### config.mk
export PLATFORM = asap7
export DESIGN_NAME = mem_access_ctrl
export DESIGN_NICKNAME = d
export VERILOG_FILES = /design/src/rtl/mem_access_pkg.sv /design/src/rtl/mem_access_stats.sv /design/src/rtl/mem_access_ctrl.sv
export SDC_FILE = /design/constraint.sdc
export NUM_CORES = 1
export LEC_CHECK = 0
export BUFFER_PORTS_ARGS = -buffer_cell BUFx2_ASAP7_75t_R
export CAP_MARGIN = 0
export CORE_UTILIZATION = 43
export CORNER = WC
export CTS_CLUSTER_SIZE = 14
export DETAILED_ROUTE_END_ITERATION = 16
export PLACE_DENSITY = 0.72
export SYNTH_ARGS = -nofsm -noshare
export SYNTH_HDL_FRONTEND = slang
export SYNTH_SLANG_ARGS = --single-unit
### constraint.sdc
# times in ps, capacitances in fF
create_clock -name clk -period 868 [get_ports clk]
set_input_delay 130.2 -clock clk [delete_from_list [all_inputs] [get_ports clk]]
set_output_delay 130.2 -clock clk [all_outputs]
set_load 5 [all_outputs]
### src/rtl/mem_access_pkg.sv
// Shared types and widths for the MEM-stage memory access controller.
// The optional hit/miss statistics are enabled with MEM_ACCESS_STATS_EN.
package mem_access_pkg;

  localparam int unsigned ADDR_W = 16;
  localparam int unsigned DATA_W = 16;
  localparam int unsigned WD_W   = 8;
  localparam int unsigned CNT_W  = 16;

  typedef enum logic [1:0] {
    ST_IDLE = 2'd0,
    ST_BUSY = 2'd1,
    ST_RESP = 2'd2
  } state_e;

endpackage

### src/rtl/mem_access_stats.sv
// Saturating cache hit/miss counters, only built when MEM_ACCESS_STATS_EN is defined.
module mem_access_stats
  import mem_access_pkg::*;
(
  input  logic             clk,
  input  logic             rst,
  input  logic             hit_i,
  input  logic             miss_i,
  output logic [CNT_W-1:0] hit_count_o,
  output logic [CNT_W-1:0] miss_count_o
);

  logic [1:0]            inc;
  logic [1:0][CNT_W-1:0] cnt;

  assign inc = {miss_i, hit_i};

  for (genvar gi = 0; gi < 2; gi++) begin : g_cnt
    logic [CNT_W-1:0] cnt_q;
    logic [CNT_W-1:0] cnt_d;

    // Hold at all-ones rather than wrapping back to zero.
    always_comb begin
      cnt_d = cnt_q;
      if (inc[gi] && (cnt_q != {CNT_W{1'b1}})) begin
        cnt_d = cnt_q + 1'b1;
      end
    end

    always_ff @(posedge clk) begin
      if (rst) begin
        cnt_q <= '0;
      end else begin
        cnt_q <= cnt_d;
      end
    end

    assign cnt[gi] = cnt_q;
  end

  assign hit_count_o  = cnt[0];
  assign miss_count_o = cnt[1];

endmodule

### src/rtl/mem_access_ctrl.sv
// Pipeline-side initiator for mem_system: one access at a time, misalignment reject, watchdog.
// Define MEM_ACCESS_STATS_EN to build the hit/miss counters; otherwise the count ports read 0.
module mem_access_ctrl
  import mem_access_pkg::*;
#(
  parameter int unsigned TIMEOUT_CYCLES = 64
) (
  input  logic              clk,
  input  logic              rst,
  input  logic              req_valid,
  input  logic              req_wr,
  input  logic [ADDR_W-1:0] req_addr,
  input  logic [DATA_W-1:0] req_wdata,
  output logic              req_ready,
  output logic              resp_valid,
  output logic [DATA_W-1:0] resp_rdata,
  output logic              resp_err,
  output logic              pipe_stall,
  output logic [ADDR_W-1:0] Addr,
  output logic [DATA_W-1:0] DataIn,
  output logic              Rd,
  output logic              Wr,
  input  logic [DATA_W-1:0] DataOut,
  input  logic              Done,
  input  logic              Stall,
  input  logic              CacheHit,
  input  logic              err,
  output logic [CNT_W-1:0]  hit_count,
  output logic [CNT_W-1:0]  miss_count
);

  state_e            state_q, state_d;
  logic [ADDR_W-1:0] addr_q;
  logic [DATA_W-1:0] data_q;
  logic [DATA_W-1:0] rdata_q;
  logic [WD_W-1:0]   wd_q;
  logic              rd_q, wr_q, err_q;
  logic              aligned, busy_done, timeout;

  // Stall only reports memory-side occupancy; completion is signalled by Done.
  logic unused_inputs;
  assign unused_inputs = ^{Stall, CacheHit};

  assign aligned   = ~req_addr[0];
  assign busy_done = (state_q == ST_BUSY) & Done;
  // Done in the last watchdog cycle is still a clean completion.
  assign timeout   = (state_q == ST_BUSY) & ~Done & (wd_q == WD_W'(TIMEOUT_CYCLES - 1));

  always_ff @(posedge clk) begin
    if (rst) begin
      state_q <= ST_IDLE;
    end else begin
      state_q <= state_d;
    end
  end

  always_comb begin
    state_d = state_q;
    case (state_q)
      ST_IDLE: if (req_valid) state_d = aligned ? ST_BUSY : ST_RESP;
      ST_BUSY: if (busy_done || timeout) state_d = ST_RESP;
      ST_RESP: state_d = ST_IDLE;
      default: state_d = ST_IDLE;
    endcase
  end

  always_comb begin
    req_ready  = 1'b0;
    resp_valid = 1'b0;
    resp_err   = 1'b0;
    pipe_stall = 1'b0;
    case (state_q)
      ST_IDLE: begin
        req_ready  = 1'b1;
        pipe_stall = req_valid;
      end
      ST_BUSY: pipe_stall = 1'b1;
      ST_RESP: begin
        resp_valid = 1'b1;
        resp_err   = err_q;
      end
      default: ;
    endcase
  end

  always_ff @(posedge clk) begin
    if (rst) begin
      addr_q  <= '0;
      data_q  <= '0;
      rdata_q <= '0;
      wd_q    <= '0;
      rd_q    <= 1'b0;
      wr_q    <= 1'b0;
      err_q   <= 1'b0;
    end else begin
      case (state_q)
        ST_IDLE: begin
          if (req_valid && aligned) begin
            addr_q <= req_addr;
            data_q <= req_wdata;
            rd_q   <= ~req_wr;
            wr_q   <= req_wr;
            wd_q   <= '0;
            err_q  <= 1'b0;
          end else if (req_valid) begin
            err_q  <= 1'b1;
          end
        end
        ST_BUSY: begin
          // Any err seen while the strobe is up taints the whole access.
          err_q <= err_q | err | timeout;
          wd_q  <= wd_q + 1'b1;
          if (Done && rd_q) rdata_q <= DataOut;
          if (Done || timeout) begin
            rd_q <= 1'b0;
            wr_q <= 1'b0;
          end
        end
        default: ;
      endcase
    end
  end

  assign Addr       = addr_q;
  assign DataIn     = data_q;
  assign Rd         = rd_q;
  assign Wr         = wr_q;
  assign resp_rdata = rdata_q;

`ifdef MEM_ACCESS_STATS_EN
  mem_access_stats u_stats (
    .clk          (clk),
    .rst          (rst),
    .hit_i        (busy_done & CacheHit),
    .miss_i       (busy_done & ~CacheHit),
    .hit_count_o  (hit_count),
    .miss_count_o (miss_count)
  );
`else
  assign hit_count  = '0;
  assign miss_count = '0;
`endif

endmodule

[Word-level counts from Yosys, hierarchy flattened]
Cells that the tools add are included.
Word-level totals
  flip-flop bits (word level): 61
  input port bits: 56
  output and inout bits: 86
Cells by class
  add/subtract/negate cells: 1
  equality and inequality tests: 8
  multiplexer cells: 18
  bitwise gates (word level): 8
  reductions and logical operators: 12
Operators by type and width (count)
  8-bit case mux with 2 select lines: 1
  2-bit AND reduction: 5
  8-bit by 1-bit adder with 8-bit output (second input constant): 1
  8-bit by 6-bit == test with 1-bit output (second input constant): 1
  1-bit 2-to-1 mux: 8
  8-bit 2-to-1 mux: 1
  1-bit case mux with 2 select lines: 4
  2-bit 2-to-1 mux: 3
  2-bit by 1-bit inequality test with 1-bit output (second input constant): 2
  2-bit inequality test (second input constant): 2
  2-bit case mux with 2 select lines: 1
  1-bit AND: 3
  3-bit inequality test (second input constant): 1
  1-bit NOT: 3
  3-bit AND reduction: 1
  2-bit by 1-bit == test with 1-bit output (second input constant): 1
  2-bit == test (second input constant): 1
  1-bit logical AND: 2
  2-bit logical NOT: 1
  1-bit logical OR: 2
  1-bit OR: 2
  2-bit nonzero test: 1

[Logic depth before layout (Yosys ltp)]
  depth after elaboration: 6
  mapped depth: 8
  mapped depth without buffers: 4

[Worst setup path before layout]
No wires, ideal clock.
  kind: input to register
  start point: input Done
  end point: register rdata_q[2] (netlist: resp_rdata[2])
  setup time: 27.6 ps
  arrival: 369.9 ps
  required time: 840.4 ps
  path slack: 470.5 ps
  stages: 6
  buffers on the path: 2
  cells stage by stage: INVx1 OR4x1 BUFx2 NAND2x1 OA211x2 BUFx2
Between the ends
  longest elaborated chain between the ends: 2
Ends and longest elaborated chain
  from (decl): RTL line mem_access_ctrl.sv:24  | input logic Done,
  1-bit logical AND: RTL line mem_access_ctrl.sv:113  | if (Done && rd_q) rdata_q <= DataOut;
  2-bit AND reduction (no source line)
  to (signal assigned): RTL line mem_access_ctrl.sv:113
  to (decl): RTL line mem_access_ctrl.sv:35  | logic [DATA_W-1:0] rdata_q;
No other way between the ends.
A chain may end at the register's enable or synchronous reset.

[Final worst setup path]
  start point: register state_q[1]
  end point: output resp_valid
Between the ends
  longest elaborated chain between the ends: 2
Ends and longest elaborated chain
  from (decl): RTL line mem_access_ctrl.sv:32  | state_e state_q, state_d;
  from (signal assigned): RTL line mem_access_ctrl.sv:53  | state_q <= state_d;
  2-bit == test: RTL line mem_access_ctrl.sv:72  | case (state_q)
  1-bit 2-to-1 mux: RTL line mem_access_ctrl.sv:72
  to (decl): RTL line mem_access_ctrl.sv:15  | output logic resp_valid,
No other way between the ends.

==> metrics.cfg <==
[grt]
grt_overflow_total=0
globalRouteTotalUtil_pct=6.75
grt_first_pass_wirelength_mm=1.32
grt_start_max_net_pins=52
grt_pass1_vias=3011

[power]
power.clock.fraction_pct=26.8
cell_internal_pwr_uw=94.6
total_power_uw=135
power.sequential.fraction_pct=52.3
share_comb_of_total_power_pct=20.9
sw_frac_of_total_pct=29.7
power_switching_uw=40.1
vdd_drop_max_mv=0.905
p_leak_uw=0.632
power_density_mw_per_mm2=2720

[hold_path]
hold_start=DataOut[13]
holdPathStages=2
hold_class=in -> reg
min_to=resp_rdata[13]

[yosys]
synth-xor-area-share_pct=0
postSynth.topFlopCell=DFFHQNx1_ASAP7_75t_R
synth_comb_area_leader=buffers and inverters
syn-cell-area_um2=45.1
synth.yosys.warnings=1
yosysUniqueCellTypes=27
commonest_cells_in_the_synthesized_netlist=71 x BUFx2_ASAP7_75t_R, 63 x INVx1_ASAP7_75t_R, 61 x DFFHQNx1_ASAP7_75t_R
yosys.area.top_type=DFFHQNx1_ASAP7_75t_R
yosysTopAreaCellShare_pct=39.4
synth-seq-area-share_pct=39.4
yosys.area_share.simple_pct=16.0
post_synth.cell_area_avg_um2=0.118
synthArstFlopShare_pct=0
synthTopCellsByArea=DFFHQNx1_ASAP7_75t_R 39%, OA211x2_ASAP7_75t_R 14%, BUFx2_ASAP7_75t_R 11%, OR2x2_ASAP7_75t_R 6.2%, INVx1_ASAP7_75t_R 6.1%
post-synth-top-count-cell=BUFx2_ASAP7_75t_R
synth_compound_area_share_pct=20.4
synth.ff_latch_count=61
yosys.area_share.adder_pct=0
syn_inst=383

[clock_tree]
root_buffer=BUFx2_ASAP7_75t_R
cts-root-to-sink-buffers=2
htreeDepth=3
clock_latency_ps=92
cts_tree=done
cts_made_buffers=9
cts.reportedPaths.clkPinSlew_ps=47
post_cts_resize_count=0
clkSinkCount=61
cts.repair_timing.setup_buffer_count=0
post_cts_hold_buffer_count=0

[timing]
worst_slew_pin_slew_ps=222
hold_viol_final=0
final_max_slew_viol_count=0
rsz0062_at_grt=false
fmax_mhz=1860
setup_viol=0
skew_ps=8.44
layout_worst_path_cycle_share_pct=62.0
setup-tns-final_ps=0
relSlewSlack_pct=30.5
finalWorstPathRequiredPeriod_ps=538

[placed_design]
buffer_ports.inserted=107
hpwl_um=603
gpl.final_weighted_congestion=0.518

[floorplan]
core.rowCount=37
die_area_um2=150
num_io_pins=142
chipHeight_um=12.2
core_box_area_um2=102
start_util_pct=44.2
fp.dieW_um=12.2

[critical_path]
r2r-start=state_q[1]
worstPathRequired_ps=738
number_of_cells_traversed_by_the_worst_register_to_register_path=5
critPathArrivalTime_ps=408
worstPathMaxFanout=16
criticalPathCategory=reg -> out
setup.worst_path.start_class=flip-flop
worst_setup_path_end_kind=primary output
critical_path.reg2reg.endpoint=Addr[15]
critPathLaunch=state_q[1]
timing.reg2reg.setup_slack_ps=340

[detailed_routing]
drc=0
postRouteWirelength_um=843
m2_length_um=314
dr.pass1.iters=4
detail-route-antenna-nets=0
vias=3058
routed_wire_length_per_instance_um=1.64
post_drt_via_cell_ratio=5.96
route.m4.wl_um=116
drt_iter0_drc=63
detailroute.wirelength.m3_um=349

[outcome]
result_of_the_run=finished clean

[layout]
fin_nets=490
n_antenna_cell=0
layout-area-overhead-vs-synth_pct=10.5
share_of_layout_cells_above_drive_strength_1_pct=51.5
num-fill-cells=547

[flow_run]
maxCapViolations=0

[flip-flops by register name (all words and copies together) (netlist names)]
signal and count:
wd_q 8, err_q 1, Addr 16, Wr 1, DataIn 16, Rd 1, state_q 2, resp_rdata 16
[critical path, stage by stage, from the launching register on]
cell and delay, ps:
DFFHQNx1_ASAP7_75t_R 153, INVx1_ASAP7_75t_R 71, AND2x2_ASAP7_75t_R 52, BUFx2_ASAP7_75t_R 42
[worst max path at each step]
stage	end	slack [ps]	cells after the start
final	resp_valid	330	3
after global routing	resp_valid	308	3
after CTS	resp_valid	329	3
after detailed placement	Addr[2]	354	5
after global placement	DataIn[3]	357	5
after floorplan	resp_rdata[2]	471	6
[logic make-up after synthesis]
kind of cell | count (synthesis)
compound gates | 78
flops | 61
buf+inv | 165
simple gates | 78
other cells | 1
[power by group through the flow]
stage	combinational (uW)	clock (uW)	sequential (uW)
2_1_floorplan	27.2	0	73.1
3_3_place_gp	28.2	0	73.5
3_5_place_dp	28.3	0	73.5
4_1_cts	28.4	37.3	70.8
5_1_grt	29.6	39.4	70.9
6_report	28.3	36.3	70.8
[metrics by stage]
step | setup WS, ps | instances | hold WS [ps] | instance area, um^2 | utilization [%]
detailed placement | 354 | 497 | 92.0 | 48.6 | 47.7
CTS | 329 | 513 | 77.7 | 49.8 | 48.9
floorplan | 471 | 414 | 86.9 | 46.5 | -
finish | 330 | 513 | 82.2 | 49.8 | 48.9
global placement | 357 | 497 | 90.5 | 48.6 | 47.7
global route | 308 | 513 | 71.2 | 49.8 | 48.9
[placed cells by master, fill, tap and decap left out]
| master | count |
|---|---|
| OR3x1_ASAP7_75t_R | 3 |
| INVx1_ASAP7_75t_R | 62 |
| OR4x1_ASAP7_75t_R | 7 |
| NOR2x1_ASAP7_75t_R | 2 |
| DFFHQNx1_ASAP7_75t_R | 61 |
| NOR3x1_ASAP7_75t_R | 2 |
| AOI21x1_ASAP7_75t_R | 6 |
| INVx2_ASAP7_75t_R | 1 |
| AO21x1_ASAP7_75t_R | 5 |
| BUFx4f_ASAP7_75t_R | 1 |
| AO221x1_ASAP7_75t_R | 1 |
| OA31x2_ASAP7_75t_R | 1 |
| AND2x2_ASAP7_75t_R | 5 |
| OAI21x1_ASAP7_75t_R | 1 |
| AOI211x1_ASAP7_75t_R | 3 |
| INVx4_ASAP7_75t_R | 1 |
| BUFx2_ASAP7_75t_R | 124 |
| NAND3x1_ASAP7_75t_R | 1 |
| TIELOx1_ASAP7_75t_R | 32 |
| OAI22x1_ASAP7_75t_R | 1 |
| INVx3_ASAP7_75t_R | 1 |
| OA211x2_ASAP7_75t_R | 53 |
| AND4x1_ASAP7_75t_R | 2 |
| NAND2x1_ASAP7_75t_R | 19 |
| OA21x2_ASAP7_75t_R | 7 |
| OR2x2_ASAP7_75t_R | 32 |
| AND3x1_ASAP7_75t_R | 4 |
| AND5x1_ASAP7_75t_R | 1 |
[layer usage]
| layer | share of wire [%] | global-route usage, % | vias to the layer above |
|---|---|---|---|
| M7 | 0 | 0 | - |
| M6 | 0 | 0 | 0 |
| M5 | 7.4 | 3.51 | 0 |
| M4 | 14 | 4.14 | 89 |
| M3 | 41 | 11.5 | 238 |
| M2 | 37 | 14.5 | 1506 |
| M1 | - | - | 1225 |
[cell type report]
cell class                      count  area, um^2  area share, %
Tap cell                           74        2.16           4.33
Clock buffer                       15        1.14           2.28
Sequential cell                    61        17.8           35.7
Inverter                           64        2.86           5.74
Multi-Input combinational cell    156        16.4           32.9
Timing Repair Buffer              110        8.02           16.1
Tie cell                           32        1.40           2.81
Clock inverter                      1      0.0729          0.146
(Power assumes the default switching activity.)
